<file path="src/rtl/axi_lite_cmd_arbiter_pkg.sv">
// Shared definitions for the AXI-Lite command arbiter.
// Holds the one-hot FSM state encoding and the default widths and
// watchdog limit shared with the command bridge.
package axi_lite_cmd_arbiter_pkg;

  localparam int ARB_ADDR_W_DEF  = 8;
  localparam int ARB_DATA_W_DEF  = 32;
  localparam int ARB_TIMEOUT_DEF = 1024;

  typedef enum logic [3:0] {
    ARB_IDLE  = 4'b0001,
    ARB_ISSUE = 4'b0010,
    ARB_WAIT  = 4'b0100,
    ARB_RESP  = 4'b1000
  } arb_state_t;

endpackage

</file>
<file path="src/rtl/axi_lite_cmd_arbiter_rr_arbiter.sv">
// Combinational round-robin pick: the first asserted request at or after
// the pointer, wrapping modulo NUM_REQ.
module axi_lite_cmd_arbiter_rr_arbiter
  import axi_lite_cmd_arbiter_pkg::*;
#(
  parameter int NUM_REQ = 4,
  parameter int IDX_W   = $clog2(NUM_REQ)
) (
  input  logic [NUM_REQ-1:0] req,
  input  logic [IDX_W-1:0]   ptr,
  output logic [NUM_REQ-1:0] grant,
  output logic [IDX_W-1:0]   idx,
  output logic               any_req
);

  // Scan from the pointer upward and keep the first hit.
  always_comb begin
    int j;
    j       = 0;
    grant   = '0;
    idx     = '0;
    any_req = 1'b0;
    for (int k = 0; k < NUM_REQ; k++) begin
      j = int'(ptr) + k;
      if (j >= NUM_REQ) j = j - NUM_REQ;
      if (!any_req && req[j]) begin
        any_req  = 1'b1;
        grant[j] = 1'b1;
        idx      = IDX_W'(j);
      end
    end
  end

endmodule

</file>
<file path="src/rtl/axi_lite_cmd_arbiter.sv">
// Round-robin arbiter sharing one command-to-AXI-Lite bridge among
// NUM_REQ register-access requesters, one transaction at a time.
// Optional WAIT watchdog: define AXI_LITE_CMD_ARB_TIMEOUT_EN.
module axi_lite_cmd_arbiter
  import axi_lite_cmd_arbiter_pkg::*;
#(
  parameter int NUM_REQ        = 4,
  parameter int ADDR_W         = ARB_ADDR_W_DEF,
  parameter int DATA_W         = ARB_DATA_W_DEF,
  parameter int TIMEOUT_CYCLES = ARB_TIMEOUT_DEF
) (
  input  logic                      sys_clk,
  input  logic                      reset_n,
  input  logic [NUM_REQ-1:0]        req_valid_in,
  input  logic [NUM_REQ-1:0]        req_wr_in,
  input  logic [NUM_REQ*ADDR_W-1:0] req_addr_in,
  input  logic [NUM_REQ*DATA_W-1:0] req_wdata_in,
  output logic [NUM_REQ-1:0]        req_done_out,
  output logic                      req_err_out,
  output logic [DATA_W-1:0]         rsp_rdata_out,
  output logic [NUM_REQ-1:0]        grant_out,
  output logic [ADDR_W-1:0]         bus_wr_addr_out,
  output logic [DATA_W-1:0]         bus_wr_data_out,
  output logic                      bus_wr_enable_out,
  input  logic                      bus_wr_done_in,
  input  logic                      bus_wr_busy_in,
  output logic [ADDR_W-1:0]         bus_rd_addr_out,
  output logic                      bus_rd_enable_out,
  input  logic [DATA_W-1:0]         bus_rd_data_in,
  input  logic                      bus_rd_done_in,
  input  logic                      bus_rd_busy_in
);

  localparam int IDX_W = $clog2(NUM_REQ);

  arb_state_t         state;
  logic [IDX_W-1:0]   rr_ptr;
  logic [IDX_W-1:0]   grant_idx;
  logic [IDX_W-1:0]   pick_idx;
  logic [IDX_W-1:0]   ptr_next;
  logic [NUM_REQ-1:0] pick_grant;
  logic               any_req;
  logic               rw;
  logic               issue_ok;
  logic               done_match;
  logic [ADDR_W-1:0]  addr_arr  [NUM_REQ];
  logic [DATA_W-1:0]  wdata_arr [NUM_REQ];

  for (genvar g = 0; g < NUM_REQ; g++) begin : g_unpack
    assign addr_arr[g]  = req_addr_in[g*ADDR_W +: ADDR_W];
    assign wdata_arr[g] = req_wdata_in[g*DATA_W +: DATA_W];
  end

  axi_lite_cmd_arbiter_rr_arbiter #(
    .NUM_REQ (NUM_REQ),
    .IDX_W   (IDX_W)
  ) u_rr_arbiter (
    .req     (req_valid_in),
    .ptr     (rr_ptr),
    .grant   (pick_grant),
    .idx     (pick_idx),
    .any_req (any_req)
  );

  // Only the busy/done pair matching the latched direction matters.
  assign issue_ok   = rw ? !bus_wr_busy_in : !bus_rd_busy_in;
  assign done_match = rw ? bus_wr_done_in : bus_rd_done_in;
  assign ptr_next   = (grant_idx == IDX_W'(NUM_REQ - 1)) ? '0 : grant_idx + 1'b1;

  // Strobes are high only in the ISSUE cycle the bridge is free, so each
  // transaction produces exactly one strobe.
  assign bus_wr_enable_out = (state == ARB_ISSUE) &&  rw && !bus_wr_busy_in;
  assign bus_rd_enable_out = (state == ARB_ISSUE) && !rw && !bus_rd_busy_in;

`ifdef AXI_LITE_CMD_ARB_TIMEOUT_EN
  logic [15:0] wait_cnt;
  logic        err_q;
  assign req_err_out = err_q;
`else
  // Without the watchdog a transaction can never fail; the comparison is a
  // constant zero that keeps the watchdog limit referenced.
  assign req_err_out = (TIMEOUT_CYCLES < 0);
`endif

  // Arbitration FSM: grant, issue one strobe, wait for completion, report.
  always_ff @(posedge sys_clk or negedge reset_n) begin
    if (!reset_n) begin
      state           <= ARB_IDLE;
      rr_ptr          <= '0;
      grant_idx       <= '0;
      grant_out       <= '0;
      rw              <= 1'b0;
      bus_wr_addr_out <= '0;
      bus_rd_addr_out <= '0;
      bus_wr_data_out <= '0;
      req_done_out    <= '0;
      rsp_rdata_out   <= '0;
`ifdef AXI_LITE_CMD_ARB_TIMEOUT_EN
      wait_cnt        <= '0;
      err_q           <= 1'b0;
`endif
    end else begin
      req_done_out <= '0;
`ifdef AXI_LITE_CMD_ARB_TIMEOUT_EN
      err_q        <= 1'b0;
`endif
      case (state)
        ARB_IDLE: begin
          if (any_req) begin
            grant_out       <= pick_grant;
            grant_idx       <= pick_idx;
            rw              <= req_wr_in[pick_idx];
            bus_wr_addr_out <= addr_arr[pick_idx];
            bus_rd_addr_out <= addr_arr[pick_idx];
            bus_wr_data_out <= wdata_arr[pick_idx];
            state           <= ARB_ISSUE;
          end
        end
        ARB_ISSUE: begin
          if (issue_ok) begin
            state <= ARB_WAIT;
`ifdef AXI_LITE_CMD_ARB_TIMEOUT_EN
            wait_cnt <= '0;
`endif
          end
        end
        ARB_WAIT: begin
          if (done_match) begin
            req_done_out  <= grant_out;
            rsp_rdata_out <= rw ? '0 : bus_rd_data_in;
            state         <= ARB_RESP;
`ifdef AXI_LITE_CMD_ARB_TIMEOUT_EN
          end else if (wait_cnt == 16'(TIMEOUT_CYCLES - 1)) begin
            req_done_out  <= grant_out;
            rsp_rdata_out <= '0;
            err_q         <= 1'b1;
            state         <= ARB_RESP;
          end else begin
            wait_cnt <= wait_cnt + 16'd1;
`endif
          end
        end
        ARB_RESP: begin
          grant_out <= '0;
          rr_ptr    <= ptr_next;
          state     <= ARB_IDLE;
        end
        default: state <= ARB_IDLE;
      endcase
    end
  end

endmodule

</file>
<file path="config.mk">
export PLATFORM = asap7
export DESIGN_NAME = axi_lite_cmd_arbiter
export DESIGN_NICKNAME = d
export VERILOG_FILES = /design/src/rtl/axi_lite_cmd_arbiter_pkg.sv /design/src/rtl/axi_lite_cmd_arbiter_rr_arbiter.sv /design/src/rtl/axi_lite_cmd_arbiter.sv
export SDC_FILE = /design/constraint.sdc
export NUM_CORES = 1
export LEC_CHECK = 0
export BUFFER_PORTS_ARGS = -buffer_cell BUFx2_ASAP7_75t_R
export CORE_MARGIN = 1.2
export CORE_UTILIZATION = 50
export CORNER = WC
export DETAILED_ROUTE_END_ITERATION = 10
export GPL_TIMING_DRIVEN = 0
export PLACE_DENSITY = 0.8
export SYNTH_ARGS = -nofsm -noshare
export SYNTH_HDL_FRONTEND = slang
export SYNTH_HIERARCHICAL = 1
export SYNTH_MINIMUM_KEEP_SIZE = 0
export SYNTH_SLANG_ARGS = --single-unit
</file>
<file path="constraint.sdc">
# times in ps, capacitances in fF
create_clock -name sys_clk -period 580 [get_ports sys_clk]
set_input_delay 58 -clock sys_clk [delete_from_list [all_inputs] [get_ports sys_clk]]
set_output_delay 58 -clock sys_clk [all_outputs]
set_load 3 [all_outputs]
</file>
==> impl_metrics.yaml, run 1 <==
outcome:
  status: "complete, no violations"
yosys:
  syn_inst: 711
  syn_area_per_cell_um2: 0.123
  synth_ff_type: "DFFASRHQNx1"
  ys_top_cells_by_area: "DFFASRHQNx1 (39%), OA211x2 (12%), INVx1 (8.7%)"
  synth_top_area_share_pct: 38.5
  async_reset_ff_share_pct: 100
  ys_ff_latch: 89
  yosysSeqAreaShare_pct: 38.5
  yosysWarnings: 33
  synth_cell_types: 33
  yosys.area.top_type: "DFFASRHQNx1"
  netlist_area_um2: 87.6
worst_setup_path:
  worstPathCellList: "INVx1 > INVx2 > AO21x1 > AOI22x1 > BUFx3 > BUFx3 > NAND2x1 > OA211x2 > OAI21x1 > OA21x2"
  crit_family: "buffers and inverters"
  crit_fanout: 10
  r2r_end: "bus_wr_data_out[11]"
  end_kind: "flip-flop"
  crit_top_cell: "BUFx3"
  critPathRequiredTime_ps: 650
  rrSetupSlack_ps: 28
  worst-path-stages: 10
  reg2reg_from: "rr_ptr[0]"
  path_buf_inv: 4
  r2r_cells: 10
  cp_slowest_cell: "DFFASRHQNx1"
  worst-endpoint-arrival_ps: 622
  worst-setup-path-type: "reg2reg"
  startpoint_type: "flip-flop"
  critical_path.max_stage_delay_ps: 105
floorplan:
  dieArea_um2: 245
  die_w_um: 15.6
  ios: 297
  coreArea_um2: 171
  start_util_pct: 51.3
  rows: 48
  die_h_um: 15.6
cells_and_area:
  utilization_pct: 69.8
  fillers: 984
  final_common_cell: "BUFx2"
  n_antenna_cell: 0
  layout_common_cells: "BUFx2 (354), INVx1 (174), DFFASRHQNx1 (89), TIEHIx1 (89), OA211x2 (87)"
  layout-drive-gt1-share_pct: 49.7
  area_delta_synth_final_pct: 36.1
  ff_latch_area_um2: 33.7
  multiInputGateArea_um2: 38.6
  finalNetCount: 1329
routing:
  postRouteWirelength_um: 2480
  dr.pass1.iters: 4
  viasPerCell: 6.48
  final_antenna_net_count: 0
  wl_m4_um: 400
  num_vias: 7923
  drtIter0Drc: 194
  drc: 0
  dr_wl_m3_um: 1100
  wl_m2_um: 809
  wl_per_cell_um: 2.03
power:
  p_clk_share_pct: 7.9
  leakage_uw: 1.25
  p_per_area_nw_per_um2: 8220
  p_sw_share_pct: 42.1
  vdd_drop_max_mv: 2.55
  share_comb_of_total_power_pct: 66.3
  power_switching_uw: 413
  intPower_uw: 567
  seqPwrFrac_pct: 25.8
clock_network:
  worstSkewPairLatency_ps: 95
  clock_sinks: 89
  cts_made_buffers: 9
  cts_tree: "done"
  cts_buffer_depth: 2
  clockRootBuffer: "BUFx4"
  cts-resized-gates: 0
  clk_pin_slew_ps: 44
  cts.htree.levels: 3
timing:
  rsz0062_at_grt: "false"
  slew_headroom_pct: 66.4
  holdWs_ps: 6.00
  hold_viol_final: 0
  setup_tns_ps: 0
  min_period_over_period_pct: 95.2
  setup_viol: 0
  finalMaxSlewViolations: 0
  min_period_ps: 552
  worstMarginPinSlew_ps: 108
  max_freq_mhz: 1810
  finClkSkew_ps: 5.60
job:
  cap_violations: 0
placed_design:
  io_buffers: 295
  hpwl_um: 2020
  place_congestion: 0.572
hold_path:
  hold_class: "in2reg"
  holdPathStages: 3
  min-delay-start: "bus_rd_data_in[11]"
  whs_endpoint: "rsp_rdata_out[11]"
global_route:
  grt_use_total_pct: 12.0
  first_global_vias: 7261
  grt_pass1_wl_um: 3700
  gr-total-overflow: 0
  grt_max_degree: 39
==> final cells by class <==
| cell class | count | area share (%) |
|---|---|---|
| multi-input combinational | 371 | 32.3 |
| sequential | 89 | 28.3 |
| timing repair buffer | 313 | 19.6 |
| inverter | 179 | 6.74 |
| buffer | 70 | 6.04 |
| tie | 90 | 3.30 |
| tap | 96 | 2.35 |
| clock buffer | 9 | 0.770 |
| clock inverter | 6 | 0.611 |
==> flip-flops by register name (all words and copies together) (netlist names) <==
| signal | flops |
|---|---|
| bus_rd_addr_out | 8 |
| rw | 1 |
| grant_idx | 2 |
| rr_ptr | 2 |
| req_done_out | 4 |
| rsp_rdata_out | 32 |
| bus_wr_data_out | 32 |
| grant_out | 4 |
| state | 4 |
==> worst max path at each step <==
stage	slack, ps	startpoint	endpoint
2_1_floorplan	83	rr_ptr[0]	bus_wr_data_out[13]
3_3_place_gp	40	rr_ptr[0]	bus_wr_data_out[11]
3_5_place_dp	37	rr_ptr[0]	bus_wr_data_out[11]
4_1_cts	28	rr_ptr[0]	bus_wr_data_out[11]
5_1_grt	7	rr_ptr[0]	bus_wr_data_out[11]
6_report	28	rr_ptr[0]	bus_wr_data_out[11]
==> per-layer routing <==
layer	track usage, %	part of all wire [%]
M5	5.58	6.9
M2	24.9	33
M3	21.8	44
M4	7.28	16
M6	0	0
M7	0	0
==> what timing repair did <==
item                       4_1_cts  5_1_grt
setup endpoints to repair        0        0
hold buffers                     4       12
hold endpoints to repair        19       16
setup buffers                    0        0
==> worst min-delay path: cells and delay by family <==
family	cells	cell delay, ps
AO/OA/AOI/OAI	1	27
buffers and inverters	1	23
AND/OR/NAND/NOR	1	23
==> logic make-up after synthesis <==
logic type	Yosys count	share of synthesized area [%]
buffers and inverters	249	17.4
AND/OR/NAND/NOR	137	14.4
AO/OA/AOI/OAI	232	29.2
XOR/XNOR	2	0.366
other	2	0.0998
flip-flops	89	38.5
==> power groups by stage <==
stage	Combinational, uW	Sequential (uW)	Clock [uW]
3_3_place_gp	643	257	0
4_1_cts	649	254	78.0
2_1_floorplan	495	255	0
6_report	650	253	77.7
3_5_place_dp	647	258	0
5_1_grt	678	257	82.5
==> through the flow <==
stage,std cells,power [uW],cell area (um^2),setup WS [ps]
finish,1223,981,119,27.8
global placement,1190,900,116,39.7
CTS,1211,981,118,28.1
floorplan,799,750,91.5,83.3
global route,1223,1020,119,6.62
detailed placement,1192,905,116,37.0
==> synth_stat cells (2+ instances only) <==
cell,n
AO21x2,20
OAI21x1,44
OA211x2,87
AOI22x1,2
OA21x2,44
AND4x1,35
BUFx2,44
AND3x1,8
XOR2x2,2
AO221x1,2
AO21x1,24
AO32x1,4
NOR2x1,3
BUFx3,5
INVx2,3
BUFx6f,11
INVx1,174
NAND2x1,86
OR4x1,2
DFFASRHQNx1,89
BUFx12f,5
AOI21x1,3
BUFx4f,4
No activity file was read; power rests on OpenSTA's default activity.
==> run 2: changes to the inputs <==
--- a/config.mk
+++ b/config.mk
@@ -6,11 +6,11 @@
 export NUM_CORES = 1
 export LEC_CHECK = 0
 export BUFFER_PORTS_ARGS = -buffer_cell BUFx2_ASAP7_75t_R
+export CORE_ASPECT_RATIO = 0.9
 export CORE_MARGIN = 1.2
 export CORE_UTILIZATION = 50
 export CORNER = WC
 export DETAILED_ROUTE_END_ITERATION = 10
-export GPL_TIMING_DRIVEN = 0
 export PLACE_DENSITY = 0.8
 export SYNTH_ARGS = -nofsm -noshare
 export SYNTH_HDL_FRONTEND = slang
==> run 2 against run 1 <==
The flow now finishes with violations (negative hold slack). Critical path depth is 1 lower. Highest routed layer unchanged. Utilization shrank 3.2 points. Clock power rose by 5.0%. Final cell count decreased by 5.4%. Sequential share of layout area is 1.7 points higher. Die area barely moved. Cell area fell by 5.8%. Largest cell class unchanged. Maximum frequency is 1.6% lower. Power is 7.1% lower. Via count decreased by 5.4%. Critical path type unchanged. Routed wire length shrank 10%.
==> impl_metrics.yaml, run 2 (synthesis results as in run 1) <==
worst_setup_path:
  r2r_end: "bus_wr_data_out[27]"
  cp_slowest_cell: "DFFASRHQNx1"
  worstPathCellList: "INVx1 > INVx8 > AO221x1 > AOI22x1 > BUFx6f > NAND2x1 > OA211x2 > OAI21x1 > OA21x2"
  reg2reg_from: "rr_ptr[1]"
  crit_fanout: 68
  end_kind: "flip-flop"
  critPathRequiredTime_ps: 651
  critical_path.max_stage_delay_ps: 104
  startpoint_type: "flip-flop"
  crit_start: "rr_ptr[1]"
  r2r_cells: 9
  worst-endpoint-arrival_ps: 632
  critPathCapture: "bus_wr_data_out[27]"
  worst-setup-path-type: "reg2reg"
  rrSetupSlack_ps: 19
routing:
  viasPerCell: 6.48
  drtIter0Drc: 143
  postRouteWirelength_um: 2220
  num_vias: 7495
  drc: 0
  wl_per_cell_um: 1.92
  dr.pass1.iters: 4
  final_antenna_net_count: 0
clock_network:
  clk_pin_slew_ps: 43
  cts_tree: "done"
  clockRootBuffer: "BUFx4"
  cts_setup_buffers: 0
  cts_buffer_depth: 2
  worstSkewPairLatency_ps: 96
  cts-resized-gates: 0
  clock_sinks: 89
  cts.htree.levels: 3
  cts_made_buffers: 9
cells_and_area:
  layout_common_cells: "BUFx2 (314), INVx1 (174), DFFASRHQNx1 (89), TIEHIx1 (89), OA211x2 (87)"
  finalNetCount: 1268
  area_delta_synth_final_pct: 28.2
  top_regs: "bus_wr_data_out (32), rsp_rdata_out (32), bus_rd_addr_out (8)"
  layout-drive-gt1-share_pct: 46.9
  n_antenna_cell: 0
  final_common_cell: "BUFx2"
global_route:
  grt_pass1_wl_um: 3370
  grt_max_degree: 69
  grt_use_total_pct: 10.7
  gr-total-overflow: 0
  first_global_vias: 6748
timing:
  min_period_over_period_pct: 96.7
  fin_ws_ps: 19.1
  setup_tns_ps: 0
  hold_viol_final: 1
  finClkSkew_ps: 6.64
  rsz0062_at_grt: "false"
  min_period_ps: 561
  slew_headroom_pct: 25.9
  max_freq_mhz: 1780
  worstMarginPinSlew_ps: 237
  holdWs_ps: -0.599
  finalMaxSlewViolations: 0
  setup_viol: 0
floorplan:
  dieArea_um2: 245
  die_w_um: 16.4
  die_h_um: 15.0
  coreArea_um2: 169
  rows: 45
  start_util_pct: 52.0
  ios: 297
placed_design:
  io_buffers: 295
  pre_cts_ws_ps: 40.5
  place_congestion: 0.558
  hpwl_um: 1760
power:
  vdd_drop_max_mv: 2.32
  leakage_uw: 1.10
  power_switching_uw: 387
  p_per_area_nw_per_um2: 8110
  share_comb_of_total_power_pct: 63.2
  intPower_uw: 524
  seqPwrFrac_pct: 27.9
  p_sw_share_pct: 42.4
  p_clk_share_pct: 8.9
outcome:
  status: "finished, violations left"
  violations: "negative hold slack"
hold_path:
  hold_class: "in2async"
job:
  cap_violations: 0
-- run 2: changes by cell type in the layout (fill, tap and decap cells not counted), moves of 2 or more --
cell | previous run | this run
BUFx12f | 5 | 0
BUFx16f | 2 | 0
BUFx2 | 354 | 314
BUFx3 | 5 | 2
BUFx4f | 4 | 0
BUFx6f | 11 | 4
-- run 2: worst min-delay path by stage --
stage | end | cells past startpoint
2_1_floorplan | state[0] | 0
3_3_place_gp | req_done_out[1] | 2
3_5_place_dp | req_done_out[3] | 2
4_1_cts | rsp_rdata_out[1] | 3
5_1_grt | rsp_rdata_out[0] | 3
6_report | rsp_rdata_out[13] | 1
-- run 2: power by group through the flow --
stage | Sequential, uW | Combinational (uW) | Clock, uW
after floorplan | 255 | 495 | 0
after CTS | 254 | 577 | 82.0
final | 254 | 576 | 81.6
after detailed placement | 259 | 576 | 0
after global routing | 257 | 605 | 85.9
after global placement | 257 | 573 | 0
-- run 2: critical path, delay by kind of cell, from the launching register on --
kind / cells / cell delay (ps)
buffers and inverters: 3 / 151
DFF: 1 / 104
and+or+nand+nor: 1 / 29
AOI/OAI and AO/OA: 5 / 208
-- run 2: routing by layer --
| layer | GRT usage, % | wire length (um) | vias up |
|---|---|---|---|
| M1 | - | - | 2914 |
| M2 | 23.0 | 735 | 3813 |
| M3 | 18.0 | 920 | 612 |
| M4 | 7.26 | 397 | 156 |
| M5 | 5.51 | 168 | 0 |
| M6 | 0 | 0 | 0 |
| M7 | 0 | 0 | - |
-- run 2: area by class of cell --
type,count,area [um^2]
Fill cell,968,56.2
Multi-Input combinational cell,371,38.6
Sequential cell,89,33.7
Timing Repair Buffer,322,23.9
Inverter,179,8.03
Tie cell,90,3.94
Tap cell,90,2.62
Clock buffer,10,1.09
Clock inverter,6,0.510
-- run 2: timing repair --
item,CTS,global route
hold buffers,0,10
endpoints found under the hold margin,0,10
endpoints found under the setup margin,0,0
-- run 2: stage by stage --
| stage | cells | cell area (um^2) | hold WS [ps] | total power [uW] | utilization, % |
|---|---|---|---|---|---|
| detailed placement | 1131 | 110 | 97.3 | 835 | 65.3 |
| finish | 1157 | 112 | -0.599 | 912 | 66.6 |
| global route | 1157 | 112 | 0.524 | 949 | 66.6 |
| CTS | 1147 | 112 | 0.00661 | 914 | 66.2 |
| global placement | 1131 | 110 | 96.0 | 831 | 65.3 |
| floorplan | 799 | 91.5 | 15.2 | 750 | - |
==> run 3: changes to the inputs <==
--- a/config.mk
+++ b/config.mk
@@ -8,12 +8,10 @@
 export BUFFER_PORTS_ARGS = -buffer_cell BUFx2_ASAP7_75t_R
 export CORE_ASPECT_RATIO = 0.9
 export CORE_MARGIN = 1.2
-export CORE_UTILIZATION = 50
+export CORE_UTILIZATION = 57
 export CORNER = WC
 export DETAILED_ROUTE_END_ITERATION = 10
-export PLACE_DENSITY = 0.8
+export PLACE_DENSITY = 0.86
 export SYNTH_ARGS = -nofsm -noshare
 export SYNTH_HDL_FRONTEND = slang
-export SYNTH_HIERARCHICAL = 1
-export SYNTH_MINIMUM_KEEP_SIZE = 0
 export SYNTH_SLANG_ARGS = --single-unit
==> constraint.sdc (replaced) <==
# times in ps, capacitances in fF
create_clock -name sys_clk -period 660 [get_ports sys_clk]
set_input_delay 66 -clock sys_clk [delete_from_list [all_inputs] [get_ports sys_clk]]
set_output_delay 66 -clock sys_clk [all_outputs]
set_load 3 [all_outputs]
==> run 3 against run 2 <==
The run now ends clean. Global-route usage rose by 2.9 points. Via count up 36%. Clock power down 4.7%. Worst hold slack gained 8.0 ps. Final cell count rose by 8.5%. Register-to-register slack gained 56 ps. Synthesized cell count is 18% higher. Setup slack better by 56 ps. Combinational power grew 0.9%. Largest power group unchanged.
==> impl_metrics.yaml, run 3 <==
outcome:
  status: "complete, no violations"
timing:
  max_freq_mhz: 1710
  hold_viol_final: 0
  rsz0062_at_grt: "false"
  setup_viol: 0
  min_period_ps: 584
  finClkSkew_ps: 7.66
  slew_headroom_pct: 27.3
  worstMarginPinSlew_ps: 233
  min_period_over_period_pct: 88.6
  setup_tns_ps: 0
  holdWs_ps: 7.41
  finalMaxSlewViolations: 0
  fin_ws_ps: 75.6
yosys:
  synth.most_common_cell: "BUFx2"
  synthAdderAreaFrac_pct: 0
  yosysSeqAreaShare_pct: 30.7
  async_reset_ff_share_pct: 100
  netlist_area_um2: 110
  yosysWarnings: 1
  syn_inst: 841
  yosys.area.top_type: "DFFASRHQNx1"
  synth_cell_types: 27
  syn_area_per_cell_um2: 0.131
  synth_ff_type: "DFFASRHQNx1"
  synth-compound-area-share_pct: 31.6
  synthXorXnorAreaFrac_pct: 0.146
  synth_top_area_share_pct: 30.7
  synth_comb_area_leader: "compound AO/OA/AOI/OAI gates"
  synthSimpleGateAreaFrac_pct: 26.3
  yosys-top-cells-count: "BUFx2 (106), INVx1 (95), DFFASRHQNx1 (89), AND4x1 (84), AND3x1 (82)"
  ys_ff_latch: 89
  ys_top_cells_by_area: "DFFASRHQNx1 (31%), OA31x2 (16%), AND4x1 (7.8%)"
global_route:
  grt_use_total_pct: 13.7
  first_global_vias: 9070
  grt_max_degree: 66
  grt_pass1_wl_um: 4670
  gr-total-overflow: 0
floorplan:
  die_h_um: 15.6
  rows: 48
  start_util_pct: 58.1
  dieArea_um2: 265
  die_w_um: 17.0
  ios: 297
  coreArea_um2: 189
routing:
  drtIter0Drc: 364
  dr.pass1.iters: 4
  viasPerCell: 8.10
  wl_m2_um: 967
  final_antenna_net_count: 0
  wl_per_cell_um: 2.48
  dr_wl_m3_um: 1350
  num_vias: 10200
  drc: 0
  wl_m4_um: 477
  postRouteWirelength_um: 3120
hold_path:
  hold_class: "in2reg"
worst_setup_path:
  cp_slowest_cell: "DFFASRHQNx1"
  startpoint_type: "flip-flop"
  crit_fanout: 39
  crit_start: "rr_ptr[1]"
  worst-endpoint-arrival_ps: 658
  end_kind: "flip-flop"
  r2r_cells: 6
  rrSetupSlack_ps: 76
  path_buf_inv: 2
  crit_family: "simple AND/OR/NAND/NOR gates"
  critical_path.max_stage_delay_ps: 168
  worstPathCellList: "INVx1 > AND4x1 > OR3x1 > BUFx2 > AND4x1 > OR4x1"
  crit_top_cell: "AND4x1"
  r2r_end: "bus_wr_data_out[28]"
  critPathCapture: "bus_wr_data_out[28]"
  reg2reg_from: "rr_ptr[1]"
  critPathRequiredTime_ps: 733
  worst-setup-path-type: "reg2reg"
  worst-path-stages: 6
cells_and_area:
  n_antenna_cell: 0
  stdcell_area_um2: 134
  area_delta_synth_final_pct: 22.5
  finalNetCount: 1360
  top_regs: "bus_wr_data_out (32), rsp_rdata_out (32), bus_rd_addr_out (8)"
  layout-drive-gt1-share_pct: 45.9
  final_common_cell: "BUFx2"
  layout_common_cells: "BUFx2 (314), INVx1 (91), DFFASRHQNx1 (89), TIEHIx1 (89), AND4x1 (84)"
  fillers: 993
placed_design:
  dpl_cell_area_um2: 132
  hpwl_um: 2290
  place_congestion: 0.579
  pre_cts_ws_ps: 101
  io_buffers: 295
power:
  leakage_uw: 1.33
  p_per_area_nw_per_um2: 6700
  power_uw: 901
  vdd_drop_max_mv: 2.58
clock_network:
  clk_pin_slew_ps: 48
  clockRootBuffer: "BUFx4"
  cts_buffer_depth: 2
  cts_setup_buffers: 0
  cts.htree.levels: 3
  cts_tree: "done"
  holdBufCountCts: 1
  worstSkewPairLatency_ps: 100
  clock_sinks: 89
  cts-resized-gates: 0
  cts_made_buffers: 9
job:
  cap_violations: 0
-- run 3: layout make-up --
| type | instances | area, um^2 | area share, % |
|---|---|---|---|
| inverter | 95 | 4.21 | 3.13 |
| clock inverter | 6 | 1.01 | 0.748 |
| tie | 90 | 3.94 | 2.93 |
| sequential | 89 | 33.7 | 25.1 |
| tap | 96 | 2.80 | 2.08 |
| multi-input combinational | 545 | 63.8 | 47.4 |
| timing repair buffer | 324 | 23.9 | 17.8 |
| clock buffer | 10 | 1.09 | 0.813 |
-- run 3: worst min-delay path: cells and delay by family --
kind / cells / cell delay [ps]
simple gates: 1 / 22
compound gates: 1 / 26
buf+inv: 1 / 23
-- run 3: kinds of logic (layout without fill, tap and decap cells) --
kind of cell           count (synthesis)  in the layout
AO/OA/AOI/OAI                        235            235
XOR/XNOR                               1              1
buffers and inverters                205            435
flip-flops                            89             89
other                                  2             90
AND/OR/NAND/NOR                      309            309
-- run 3: worst min-delay path by stage --
stage                             startpoint           endpoint  slack [ps]  cells past startpoint
after floorplan                      reset_n           state[0]          23                      0
final                     bus_rd_data_in[23]  rsp_rdata_out[23]           7                      3
after CTS                  bus_rd_data_in[2]   rsp_rdata_out[2]           4                      3
after global placement          grant_idx[1]       grant_idx[1]          91                      1
after detailed placement        grant_idx[1]       grant_idx[1]          92                      1
after global routing      bus_rd_data_in[23]  rsp_rdata_out[23]         0.2                      3
-- run 3: stage by stage --
step,instances,util (%)
floorplan,929,-
global placement,1237,70.0
detailed placement,1237,70.0
CTS,1254,71.1
global route,1255,71.2
finish,1255,71.2
-- run 3: metal layers --
metal	track usage, %	vias to the layer above
M6	0	0
M4	5.07	234
M5	8.25	2
M1	-	3652
M7	0	-
M2	30.1	5276
M3	24.4	1000
-- run 3: where the power goes --
part | internal, uW | switching [uW]
clock | 28.0 | 49.8
combinational | 251 | 329
sequential | 205 | 37.1
total | 484 | 416
